### src/rtl/cnn_tile_ctrl.sv
// cnn_tile_ctrl: sequences one 3x3/pad-1 conv layer over output tiles, prefetching IFM rows
// into a ring buffer and scanning pixels x input tiles to the PE array.
module cnn_tile_ctrl #(
  parameter int W_SIZE       = 12,
  parameter int W_CHANNEL    = 6,
  parameter int W_FRAME_SIZE = 32,
  parameter int W_DELAY      = 8,
  parameter int H_GAP        = 8,
  parameter int IFM_BUF_CNT  = 4,
  parameter int W_IFM_BUF    = 2
) (
  input  logic                    clk,
  input  logic                    rstn,
  input  logic                    q_start,
  input  logic [W_SIZE-1:0]       q_width,
  input  logic [W_SIZE-1:0]       q_height,
  input  logic [W_CHANNEL-1:0]    q_in_tiles,
  input  logic [W_CHANNEL-1:0]    q_out_tiles,
  input  logic                    q_stride2,
  input  logic                    q_filter_buf_done,
  input  logic                    q_ifm_buf_done,
  input  logic                    q_pe_done,
  output logic                    o_busy,
  output logic                    o_filter_req_load,
  output logic [W_CHANNEL-1:0]    o_filter_req_tile,
  output logic                    o_ifm_buf_req_load,
  output logic [W_SIZE-1:0]       o_ifm_buf_req_row,
  output logic [W_IFM_BUF-1:0]    o_ifm_buf_req_slot,
  output logic                    o_data_run,
  output logic [W_SIZE-1:0]       o_row,
  output logic [W_SIZE-1:0]       o_col,
  output logic [W_CHANNEL-1:0]    o_chn,
  output logic [W_CHANNEL-1:0]    o_otile,
  output logic                    o_is_first_row,
  output logic                    o_is_last_row,
  output logic                    o_is_first_col,
  output logic                    o_is_last_col,
  output logic [W_FRAME_SIZE-1:0] o_data_count,
  output logic                    o_end_frame
);
  typedef enum logic [2:0] {IDLE, LOAD_FLT, ROW_WAIT, HSYNC, DATA, WAIT_PE, NEXT_ROW, DONE} state_t;
  state_t state, nxt;
  logic [W_SIZE-1:0] cfg_h, oh, ow, nlr, col_n;
  logic [W_CHANNEL-1:0] cfg_in, cfg_out, chn_n;
  logic cfg_s2, pending, pe_flag, active, issue, run_n;
  logic [W_DELAY-1:0] gap;
  logic [W_SIZE:0] ir, lo, hi, nlr_n;
  logic last_chn, last_col, last_row, last_tile, rows_ready, degen;
  // ir is the input centre row; [lo,hi] is the clamped 3-row window it needs
  assign ir = cfg_s2 ? {o_row, 1'b0} : {1'b0, o_row};
  assign lo = (ir == '0) ? '0 : ir - 1'b1;
  assign hi = (ir + 1'b1 >= {1'b0, cfg_h}) ? {1'b0, cfg_h} - 1'b1 : ir + 1'b1;
  assign nlr_n = {1'b0, nlr} + (W_SIZE+1)'(pending & q_ifm_buf_done);
  assign rows_ready = nlr_n > hi;
  assign last_chn = o_chn == cfg_in - 1'b1;
  assign last_col = o_col == ow - 1'b1;
  assign last_row = o_row == oh - 1'b1;
  assign last_tile = o_otile == cfg_out - 1'b1;
  assign degen = (q_width == '0) || (q_height == '0) || (q_in_tiles == '0) || (q_out_tiles == '0);
  always_ff @(posedge clk or negedge rstn)
    if (!rstn) state <= IDLE;
    else state <= nxt;
  always_comb begin
    nxt = state;
    case (state)
      IDLE:     if (q_start) nxt = degen ? DONE : LOAD_FLT;
      LOAD_FLT: if (q_filter_buf_done) nxt = ROW_WAIT;
      ROW_WAIT: if (rows_ready) nxt = HSYNC;
      HSYNC:    if (gap == W_DELAY'(H_GAP - 1)) nxt = DATA;
      DATA:     if (last_chn && last_col) nxt = WAIT_PE;
      WAIT_PE:  if (pe_flag || q_pe_done) nxt = NEXT_ROW;
      NEXT_ROW: nxt = !last_row ? ROW_WAIT : !last_tile ? LOAD_FLT : DONE;
      default:  nxt = IDLE;
    endcase
  end
  // a done pulse in the same cycle frees the slot, so the next request goes out back-to-back
  always_comb begin
    active = nxt inside {ROW_WAIT, HSYNC, DATA, WAIT_PE, NEXT_ROW};
    issue = active && (!pending || q_ifm_buf_done) && (nlr_n < {1'b0, cfg_h})
            && (nlr_n < lo + (W_SIZE+1)'(IFM_BUF_CNT));
    chn_n = (state != DATA || last_chn) ? '0 : o_chn + 1'b1;
    col_n = (state != DATA || (last_chn && last_col)) ? '0 : last_chn ? o_col + 1'b1 : o_col;
    run_n = nxt == DATA;
  end
  always_ff @(posedge clk or negedge rstn)
    if (!rstn) begin
      cfg_h <= '0;
      cfg_in <= '0;
      cfg_out <= '0;
      cfg_s2 <= 1'b0;
      oh <= '0;
      ow <= '0;
      nlr <= '0;
      pending <= 1'b0;
      pe_flag <= 1'b0;
      gap <= '0;
      o_busy <= 1'b0;
      o_filter_req_load <= 1'b0;
      o_filter_req_tile <= '0;
      o_ifm_buf_req_load <= 1'b0;
      o_ifm_buf_req_row <= '0;
      o_ifm_buf_req_slot <= '0;
      o_data_run <= 1'b0;
      o_row <= '0;
      o_col <= '0;
      o_chn <= '0;
      o_otile <= '0;
      o_is_first_row <= 1'b0;
      o_is_last_row <= 1'b0;
      o_is_first_col <= 1'b0;
      o_is_last_col <= 1'b0;
      o_data_count <= '0;
      o_end_frame <= 1'b0;
    end else begin
      if (state == IDLE && q_start) begin
        cfg_h <= q_height;
        cfg_in <= q_in_tiles;
        cfg_out <= q_out_tiles;
        cfg_s2 <= q_stride2;
        oh <= q_stride2 ? q_height >> 1 : q_height;
        ow <= q_stride2 ? q_width >> 1 : q_width;
        o_data_count <= '0;
        o_otile <= '0;
        o_filter_req_tile <= '0;
        o_row <= '0;
      end else o_data_count <= o_data_count + W_FRAME_SIZE'(run_n);
      if (state == NEXT_ROW) begin
        o_row <= last_row ? '0 : o_row + 1'b1;
        if (last_row && !last_tile) begin
          o_otile <= o_otile + 1'b1;
          o_filter_req_tile <= o_otile + 1'b1;
        end
      end
      nlr <= (state == LOAD_FLT) ? '0 : nlr_n[W_SIZE-1:0];
      pending <= issue || (pending && !q_ifm_buf_done);
      o_ifm_buf_req_load <= issue;
      if (issue) begin
        o_ifm_buf_req_row <= nlr_n[W_SIZE-1:0];
        o_ifm_buf_req_slot <= nlr_n[W_IFM_BUF-1:0];
      end
      o_filter_req_load <= (nxt == LOAD_FLT) && (state != LOAD_FLT);
      gap <= (state == HSYNC) ? gap + 1'b1 : '0;
      pe_flag <= (state == DATA) && (pe_flag || q_pe_done);
      o_data_run <= run_n;
      o_col <= col_n;
      o_chn <= chn_n;
      o_is_first_row <= run_n && o_row == '0;
      o_is_last_row <= run_n && last_row;
      o_is_first_col <= run_n && col_n == '0;
      o_is_last_col <= run_n && col_n == ow - 1'b1;
      o_busy <= nxt != IDLE;
      o_end_frame <= state == DONE;
    end
endmodule

### config.mk
export PLATFORM = ihp-sg13g2
export DESIGN_NAME = cnn_tile_ctrl
export DESIGN_NICKNAME = d
export VERILOG_FILES = /design/src/rtl/cnn_tile_ctrl.sv
export SDC_FILE = /design/constraint.sdc
export NUM_CORES = 1
export LEC_CHECK = 0
export ABC_AREA = 1
export BUFFER_PORTS_ARGS = -buffer_cell sg13g2_buf_4
export CAP_MARGIN = 10
export CORE_ASPECT_RATIO = 1.75
export CORE_MARGIN = 20
export CORE_UTILIZATION = 42
export DETAILED_ROUTE_END_ITERATION = 12
export PLACE_DENSITY = 0.6
export SLEW_MARGIN = 20
export SYNTH_ARGS = -nofsm -noshare
export SYNTH_HDL_FRONTEND = slang
export SYNTH_SLANG_ARGS = --single-unit
export TNS_END_PERCENT = 50
### constraint.sdc
create_clock -name clk -period 5.7 [get_ports clk]
set_clock_uncertainty 0.2 [all_clocks]
set_input_delay 0 -clock clk [delete_from_list [all_inputs] [get_ports clk]]
set_output_delay 0 -clock clk [all_outputs]
set_load 0.005 [all_outputs]
* Word level (Yosys, flattened, before mapping)
Cells that the tools add are included.
** Word-level totals
- Bits in registers :: 171
- Word-level logic and storage cells :: 134
- Output and inout bits :: 97
- Input bits :: 43
** Cells by class
- Bitwise operators :: 1
- $lt $le $gt $ge :: 4
- Muxes and demuxes :: 30
- Reductions and logical operators :: 35
- Add/subtract/negate cells :: 15
- Equal/unequal tests :: 21
** Operators by type and width (count)
- $mux 12 :: 8
- $logic_not 12->1 :: 4
- $mux 6 :: 7
- $mux 13 :: 3
- $eq 12x12->1 :: 3
- $add 32x1->32 :: 1
- $mux 32 :: 1
- $mux 3 :: 9
- $add 12x1->12 const B :: 2
- $sub 12x1->12 const B :: 2
- $eq 3x3->1 const B :: 7
- $pmux 3 s7 :: 1
- $add 12x1->13 :: 1
- $add 13x1->13 const B :: 1
- $add 13x3->13 const B :: 1
- $ge 13x12->1 :: 1
- $gt 13x13->1 :: 1
- $logic_and 1x1->1 :: 13
- $logic_not 13->1 :: 1
- $lt 13x12->1 :: 1
- $lt 13x13->1 :: 1
- $sub 12x1->13 const B :: 1
- $sub 13x1->13 const B :: 1
- $add 6x1->6 const B :: 2
- other kinds (17) :: 33

* Longest topological paths before layout
Gate-level depths: netlist (run 1).
- Depth after elaboration :: 13
- Gate-level depth with buffers :: 45
- Depth with buffers taken out :: 44

* Worst setup path after synthesis (run 1)
OpenSTA, ideal clock, no wires.
- Path type :: reg2reg
- Start point :: reg o_row[1]
- End point :: reg o_data_count[31]
- Setup slack :: 1.320 ns
- Data required time :: 5.380 ns
- Clock period less this slack :: 4.380 ns
- Arrival :: 4.060 ns
- Library setup time :: 0.120 ns
- Cell stages (with the launch flop) :: 38
- Buffers on the path :: 4
- Path through :: dfrbpq_1 > nand2_2 > nor3_2 > nand3_1 > buf_4 > nor2_2 > nand2_2 > nor2_2 > nand4_1 > buf_4 > nand2_2 > inv_1 > a21oi_2 > nand3_1 > buf_8 > buf_16 > o21ai_1 > xnor2_1 > [2 not listed] > nor2_2 > a21oi_1 > nand2_2 > nand4_1 > nor3_2 > nand4_1 > nor3_2 > nand4_1 > nor3_2 > nand4_1 > nor3_2 > nand3_1 > nor3_2 > nand3_1 > nor3_2 > nand2_2 > nand2b_2 > nor2b_2
** Between the ends
- Word-level cells in the longest chain between the ends :: 10
- Elaborated cells between the ends (all ways) :: 12
- Classes of those cells :: 2 x add/sub; 2 x order compare; 2 x eq/ne; 6 x mux
** Ends and longest elaborated chain
- start: declaration :: line 30 : output logic [W_SIZE-1:0] o_row,
- start signal: assignment :: line 128 : o_row <= last_row ? '0 : o_row + 1'b1;
- $mux 13 :: line 50 : assign ir = cfg_s2 ? {o_row, 1'b0} : {1'b0, o_row};
- $add 13x1->13 :: line 52 : assign hi = (ir + 1'b1 >= {1'b0, cfg_h}) ? {1'b0, cfg_h} - 1'b1 : ir + 1'b1;
- $ge 13x12->1 :: line 52
- $mux 13 :: line 52
- $gt 13x13->1 :: line 54 : assign rows_ready = nlr_n > hi;
- $mux 3 :: line 68 : ROW_WAIT: if (rows_ready) nxt = HSYNC;
- $pmux 3 s7 * :: line 65 : case (state)
- $eq 3x3->1 * :: line 83 : run_n = nxt == DATA;
- $add 32x1->32 * :: line 126 : end else o_data_count <= o_data_count + W_FRAME_SIZE'(run_n);
- $mux 32 * :: line 115 : if (state == IDLE && q_start) begin
- end signal: assignment :: line 126
- end: declaration :: line 38 : output logic [W_FRAME_SIZE-1:0] o_data_count,
Every way passes the cells marked *; elsewhere a longest branch is shown, timed or not.
A chain may end at the register's enable or synchronous reset.

* Final worst setup path (run 1)
Ends and elaborated chain as after synthesis.

==> out/qor.yml, run 1 <==
status: "finished with violations"
violations: "max-fanout violations"
fin_nets: 1703
h-tree-depth: 5
die_w_microns: 200
synth_top_area_cell: "dfrbpq_1"
io_buffers: 139
worst_pin_slew_ps: 592
instances_no_fill: 1667
placed_cells: 1533
hold_path.class: "input port to register"
slowest_stage: "dfrbpq_1"
wl_per_cell_microns: 25.4
dr.pass1.iters: 5
cts_made_buffers: 49
rows: 73
grt_pass1_vias: 9466
taps: 0
synth_ff_type: "dfrbpq_1"
critPathRequiredTime_ps: 5750
synth.top_cells.by_area: "dfrbpq_1 (44%), nand2_1 (8.3%), nor2_1 (7.2%)"
synth_xor_area_frac: 0.0721
final_cell_mix: "nand2_1 (214), inv_1 (206), nor2_1 (187), dfrbpq_1 (169), buf_4 (140)"
syn_area_per_cell_sq_um: 13.6
hpwl_mm: 33.9
period_share: 0.913
gp_congestion: 0.519
cts_buffer_depth: 3
wl_metal2_mm: 24.2
endpoint_kind: "register"
ios: 140
drc: 0
fanout_violations: 1
yosys.area_share.simple: 0.294
seq_area_frac_synth: 0.442
setup_ws_ps: 497
rr_startpoint: "o_row[1]"
critPathArrivalTime_ps: 5260
timing.fmax_mhz: 192
core_sq_um: 44000
clk_pin_slew_ps: 30
min_period_ps: 5200
synth_seq_cells: 169
yosysWarnings: 1
layout_commonest_cell: "nand2_1"
cp_slowest_stage_delay_ps: 240
path_max_fanout: 6
cts.sinks: 169
finalHoldViolations: 0
maxCapViolCount: 0
netlist_instances: 1377
wl_metal3_mm: 16.3
netlist_area_sq_um: 18700
clk_latency_ps: 370
total_power_uw: 4690
synth-compound-area-share: 0.0975
hold_start: "q_height[5]"
grt_pass1_wl_mm: 65.3
dieArea_sq_um: 63800
start_util: 0.426
slew_headroom: 0.764
cpMostUsedCell: "nand2_1"
power_density_nw_per_um2: 199
clockRootBuffer: "buf_8"
finalSetupViolCount: 0
area_delta_synth_final_pct: 25.8
drive_above_1_share: 0.142
routed_wl_mm: 42.4
die_y_microns: 319
startpoint: "o_row[1]"
dr.first_iter.drc_count: 611
antenna_found_initial: 0
tns_ps: 0
cts_tree: "done"
grtUsageTotal: 0.0892
n_antenna_cell: 0
rsz0062_at_grt: "false"
drv_slew: 0
syn_nets: 1420
final_util: 0.536
overflow: 0
place_ws_ps: 253
synth_top_area_share: 0.442
detail-route-antenna-nets: 0
num_vias: 9609
worstSetupPathType: "register to register"
synth_mux_area_frac: 0.0126
cts_resized: 0
yosys.cell_types.count: 34
ir_drop_mv: 4.41
worstSetupStartpointType: "register"
p_leak_uw: 1.42
grt_max_degree: 17
synth_comb_area_leader: "simple AND/OR/NAND/NOR gates"
wl_metal4_mm: 1.88
fillers: 2551
via_per_inst: 5.76
[worst max-delay path: cells and delay by family, from the launching register on]
| kind | cells | cell delay, ps |
|---|---|---|
| AOI/OAI and AO/OA | 3 | 210 |
| xor gates and xnor gates | 1 | 150 |
| buffers and inverters | 3 | 410 |
| DFF | 1 | 240 |
| and+or+nand+nor | 34 | 3910 |
[path summary, 6_finish.rpt]
path                       cells past startpoint                   end  slack, ps
setup / recovery                              41      o_data_count[31]        500
hold / removal                                 4              cfg_h[5]         20
setup reg to reg                              41      o_data_count[31]        500
hold reg to reg                                1                gap[0]         70
max in group asynchronous                      8  o_filter_req_tile[2]       3660
min in group asynchronous                      3              o_row[3]        380
[report_power, final]
| part | internal [uW] | switching (uW) |
|---|---|---|
| Sequential | 1940 | 147 |
| Clock | 837 | 395 |
| Combinational | 584 | 785 |
[cell families (layout without fill, tap and decap cells)]
logic type / after synthesis / after routing
AOI/OAI and AO/OA: 191 / 191
and+or+nand+nor: 665 / 665
xor gates and xnor gates: 93 / 93
muxes: 13 / 13
DFF: 169 / 169
buffers and inverters: 246 / 536
[routing by layer]
layer,vias up,global-route usage,part of all wire
Metal1,5114,-,-
Metal2,4251,0.246,0.57
Metal3,240,0.122,0.38
Metal4,4,0.00137,0.044
Metal5,-,0,0.00064
[through the flow]
stage / cell area (sq um) / hold slack [ps]
final: 23600 / 23.9
after global routing: 23600 / 9.25
after CTS: 23500 / 0.987
after detailed placement: 20800 / -6.12
after global placement: 20800 / -16.2
after floorplan: 18700 / -103
[state kept, by name, indices dropped and copies added (netlist names), 8 cells and up]
register / count
cfg_h: 12
gap: 8
nlr: 12
o_col: 12
o_data_count: 32
o_ifm_buf_req_row: 12
o_row: 12
oh: 12
ow: 12
[timing repair]
action,CTS,global route
hold buffers,72,1
setup buffers,0,3
endpoints found under the hold margin,88,2
endpoints found under the setup margin,0,9
[cells in the mapped netlist, types with 5 or more instances]
| cell | n |
|---|---|
| and2_1 | 7 |
| buf_1 | 36 |
| a221oi_1 | 6 |
| nor4_1 | 15 |
| xor2_1 | 18 |
| nand2_2 | 12 |
| nand2_1 | 214 |
| a21o_1 | 6 |
| dfrbpq_1 | 169 |
| a22oi_1 | 16 |
| nor3_2 | 8 |
| nor2b_1 | 20 |
| nor2_2 | 16 |
| a21oi_1 | 44 |
| nand3_1 | 59 |
| nor2_1 | 187 |
| nand3b_1 | 6 |
| buf_4 | 5 |
| nand4_1 | 18 |
| xnor2_1 | 75 |
| mux2_1 | 13 |
| nor3_1 | 66 |
| nand2b_1 | 30 |
| inv_1 | 197 |
| o21ai_1 | 117 |
[cell type report]
class,instances,area (sq um),area share
multi-input cells,962,8930,0.379
flip-flops and latches,169,8280,0.351
repair buffers,277,3690,0.157
clock buffers,49,1500,0.0639
inverters,201,1100,0.0468
clock inverters,9,49.0,0.00208
Power figures use the tool's default switching activity.
==> inputs of run 2 (changes only) <==
--- a/config.mk
+++ b/config.mk
@@ -7,12 +7,12 @@
 export LEC_CHECK = 0
 export ABC_AREA = 1
 export BUFFER_PORTS_ARGS = -buffer_cell sg13g2_buf_4
-export CAP_MARGIN = 10
 export CORE_ASPECT_RATIO = 1.75
 export CORE_MARGIN = 20
 export CORE_UTILIZATION = 42
 export DETAILED_ROUTE_END_ITERATION = 12
 export PLACE_DENSITY = 0.6
+export REMOVE_ABC_BUFFERS = 1
 export SLEW_MARGIN = 20
 export SYNTH_ARGS = -nofsm -noshare
 export SYNTH_HDL_FRONTEND = slang
==> out/qor.yml, run 2 (same netlist as run 1, synthesis figures left out) <==
status: "finished with violations"
violations: "max-fanout violations"
grt_pass1_vias: 9551
slowest_stage: "nand4_1"
routed_wl_mm: 42.3
area_delta_synth_final_pct: 26.3
endpoint_kind: "register"
die_w_microns: 200
dieArea_sq_um: 63800
finalHoldViolations: 0
dr.pass1.iters: 5
wl_metal2_mm: 24.0
grt_util_metal4: 0.00418
wl_per_cell_microns: 25.2
slew_headroom: 0.795
via_per_inst: 5.81
gp_congestion: 0.518
h-tree-depth: 5
fanout_violations: 1
n_antenna_cell: 0
holdPathEnd: "cfg_h[0]"
cts_tree: "done"
hold_start: "q_height[0]"
cpMostUsedCell: "nor3_2"
dr.first_iter.drc_count: 658
cts_buffer_depth: 3
worstSetupPathType: "register to register"
min_period_ps: 5240
rrSetupSlack_ps: 460
whs_ps: 26.1
final_cell_mix: "nand2_1 (214), inv_1 (206), nor2_1 (187), dfrbpq_1 (169), buf_4 (142)"
reg2reg_to: "o_data_count[31]"
hold_path.class: "input port to register"
metal2_usage: 0.239
cts_made_buffers: 49
path_max_fanout: 7
clk_latency_ps: 390
use_metal3: 0.125
top_register: "o_data_count"
critPathRequiredTime_ps: 5760
io_buffers: 139
start_util: 0.426
grt_pass1_wl_mm: 64.8
finalSetupViolCount: 0
p_leak_uw: 1.42
fin_nets: 1713
taps: 0
hpwl_mm: 33.3
drive_above_1_share: 0.143
drc: 0
largest_reg_flops: 32
num_vias: 9742
timing.fmax_mhz: 191
wl_metal4_mm: 1.87
grt_max_degree: 17
maxCapViolCount: 0
ir_drop_mv: 2.44
cts_resized: 0
final_util: 0.538
cts.sinks: 169
detail-route-antenna-nets: 0
rows: 73
worstSetupStartpointType: "register"
layout_commonest_cell: "nand2_1"
clockRootBuffer: "buf_8"
grtUsageTotal: 0.0890
period_share: 0.920
ios: 140
holdPathStages: 3
antenna_found_initial: 0
overflow: 0
worst_pin_slew_ps: 514
grt-busiest-layer: "Metal2"
die_y_microns: 319
clk_pin_slew_ps: 30
wl_metal3_mm: 16.4
power_density_nw_per_um2: 199
drv_slew: 0
cp_slowest_stage_delay_ps: 240
critPathArrivalTime_ps: 5300
core_sq_um: 44000
rr_startpoint: "o_row[2]"
r2r_cells: 41
[run 2: changes by cell type in the layout (fill, tap and decap cells not counted), sizes merged]
cell         previous run  this run
buf                   253       262
dlygate4sd3            73        74
[run 2: power breakdown]
part / internal, uW / switching (uW)
logic: 603 / 795
clock network: 838 / 398
registers: 1940 / 145
total: 3380 / 1340
[run 2: routing by layer]
metal   vias up  part of all wire
Metal5        -                 0
Metal2     4347              0.57
Metal4        0             0.044
Metal3      256              0.39
Metal1     5139                 -
[run 2: repair_timing]
| action | in CTS | in global routing |
|---|---|---|
| hold buffers | 74 | 0 |
| endpoints found under the hold margin | 80 | 0 |
| endpoints found under the setup margin | 0 | 11 |
| setup buffers | 0 | 10 |
[run 2: critical path, delay by kind of cell, from the launching register on]
kind	cells	cell delay, ps
AO/OA/AOI/OAI	3	260
buffers and inverters	7	850
flip-flops	1	220
AND/OR/NAND/NOR	31	3610
[run 2: through the flow]
| stage | instance area [sq um] | TNS, ps | instances | total power, uW | setup WS, ps |
|---|---|---|---|---|---|
| after floorplan | 18300 | 0 | 1332 | 2990 | 529 |
| after global placement | 20800 | 0 | 1535 | 3410 | 364 |
| after detailed placement | 20800 | 0 | 1535 | 3420 | 105 |
| after CTS | 23600 | 0 | 1667 | 4730 | 81.0 |
| after global routing | 23700 | -22.5 | 1677 | 4990 | -22.5 |
| final | 23700 | 0 | 1677 | 4720 | 458 |
[run 2: cell type report]
type	instances	area (sq um)
flip-flops and latches	169	8280
clock buffers	49	1500
multi-input cells	962	8930
repair buffers	287	3790
fillers	2556	20300
clock inverters	9	49.0
inverters	201	1100
[run 2: worst max-delay path by stage]
stage,start,to,depth (start not counted)
floorplan,state[2],o_data_count[31],22
global placement,o_row[1],o_data_count[31],38
detailed placement,o_row[1],o_data_count[31],38
CTS,o_row[1],o_data_count[31],38
global route,cfg_s2,o_data_count[31],40
finish,o_row[2],o_data_count[31],41
==> inputs of run 3 (changes only) <==
--- a/config.mk
+++ b/config.mk
@@ -11,7 +11,7 @@
 export CORE_MARGIN = 20
 export CORE_UTILIZATION = 42
 export DETAILED_ROUTE_END_ITERATION = 12
-export PLACE_DENSITY = 0.6
+export PLACE_DENSITY = 0.62
 export REMOVE_ABC_BUFFERS = 1
 export SLEW_MARGIN = 20
 export SYNTH_ARGS = -nofsm -noshare
==> constraint.sdc (replaced) <==
create_clock -name clk -period 4.8 [get_ports clk]
set_clock_uncertainty 0.2 [all_clocks]
set_input_delay 0 -clock clk [delete_from_list [all_inputs] [get_ports clk]]
set_output_delay 0 -clock clk [all_outputs]
set_load 0.005 [all_outputs]
==> out/qor.yml, run 3 (same netlist as run 1, synthesis figures left out) <==
status: "finished with violations"
violations: "max-fanout violations, negative setup slack"
finalSetupViolCount: 1
place_area_sq_um: 20900
drive_above_1_share: 0.155
rsz0062_at_grt: "true"
drv_slew: 0
antenna_found_initial: 0
fanout_violations: 1
n_antenna_cell: 0
hpwl_mm: 33.2
hold_path.class: "input port to register"
cp_slowest_stage_delay_ps: 200
cpMostUsedCell: "nor3_2"
final_cell_mix: "nand2_1 (207), inv_1 (203), nor2_1 (181), dfrbpq_1 (167), buf_4 (142)"
die_y_microns: 319
fin_nets: 1755
endpoint_kind: "register"
instances_no_fill: 1719
clk_latency_ps: 390
drc: 0
slew_headroom: 0.775
path_max_fanout: 5
clk_pin_slew_ps: 30
grt_pass1_vias: 9569
wl_per_cell_microns: 24.9
die_w_microns: 200
overflow: 0
cts_tree: "done"
grtUsageTotal: 0.0894
dieArea_sq_um: 63800
layout_commonest_cell: "nand2_1"
finalHoldViolations: 0
fillers: 2536
cts.sinks: 169
p_leak_uw: 1.40
cts_buffer_depth: 3
gp_congestion: 0.524
slowest_stage: "nand4_1"
h-tree-depth: 5
grt_max_degree: 17
grt_pass1_wl_mm: 65.2
area_delta_synth_final_pct: 28.5
routed_wl_mm: 42.7
power_density_nw_per_um2: 234
ios: 140
dr.pass1.iters: 5
wl_metal2_mm: 25.0
top_register: "o_data_count"
cts_made_buffers: 49
period_share: 1.00
grt-busiest-layer: "Metal2"
whs_ps: 31.1
io_buffers: 139
wl_metal4_mm: 1.62
ir_drop_mv: 8.77
clockRootBuffer: "buf_8"
place_ws_ps: -135
use_metal3: 0.118
final_cell_area_sq_um: 24100
rows: 73
placed_cells: 1554
largest_reg_flops: 32
start_util: 0.426
timing.fmax_mhz: 208
core_sq_um: 44000
maxCapViolCount: 0
taps: 0
worst_pin_slew_ps: 564
worstSetupPathType: "register to register"
tns_ps: -8.62
setup_ws_ps: -8.62
critPathArrivalTime_ps: 4860
critPathRequiredTime_ps: 4850
num_vias: 9913
dr.first_iter.drc_count: 550
grt_util_metal4: 0.0000685
detail-route-antenna-nets: 0
metal2_usage: 0.253
wl_metal3_mm: 16.1
worstSetupStartpointType: "register"
via_per_inst: 5.77
min_period_ps: 4810
-- run 3: cell types whose count changed in the layout (fill, tap and decap cells not counted), sizes merged --
| cell | change |
|---|---|
| buf | +42 |
-- run 3: through the flow --
stage	total power, uW	utilization
2_1_floorplan	3550	-
3_3_place_gp	4060	0.476
3_5_place_dp	4080	0.476
4_1_cts	5620	0.540
5_1_grt	5940	0.547
6_report	5630	0.547
-- run 3: report_power, final --
| group | internal, uW | switching, uW |
|---|---|---|
| combinational | 722 | 966 |
| sequential | 2300 | 172 |
| clock | 995 | 478 |
| total | 4020 | 1620 |
-- run 3: area by class of cell --
class / count / area [sq um] / area share
clock inverters: 9 / 49.0 / 0.00204
repair buffers: 329 / 4100 / 0.170
clock buffers: 49 / 1500 / 0.0625
multi-input cells: 962 / 9020 / 0.375
flip-flops and latches: 169 / 8280 / 0.344
inverters: 201 / 1110 / 0.0460
-- run 3: worst max-delay path: cells and delay by family (launching register included) --
family / cells / cell delay (ps)
AND/OR/NAND/NOR: 32 / 3770
buffers and inverters: 4 / 360
flip-flops: 1 / 190
AO/OA/AOI/OAI: 2 / 170
-- run 3: layer usage --
layer,share of wire,up-vias
Metal5,0,-
Metal4,0.038,0
Metal3,0.38,263
Metal2,0.59,4420
Metal1,-,5230
-- run 3: final timing paths --
kind | startpoint | end | slack [ps] | depth (start not counted)
min in group asynchronous | rstn | o_data_count[0] | 200 | 3
hold / removal | q_width[11] | ow[11] | 30 | 4
setup reg to reg | o_row[0] | o_data_count[28] | -9 | 38
hold reg to reg | gap[0] | gap[0] | 70 | 1
max in group asynchronous | rstn | cfg_in[1] | 3390 | 6
setup / recovery | o_row[0] | o_data_count[28] | -9 | 38
-- run 3: timing repair --
| action | 4_1_cts | 5_1_grt |
|---|---|---|
| setup buffers | 4 | 29 |
| endpoints found under the hold margin | 80 | 0 |
| hold buffers | 74 | 0 |
| endpoints found under the setup margin | 6 | 12 |
| gates resized for setup | 0 | 30 |
| pin swaps | 1 | 32 |
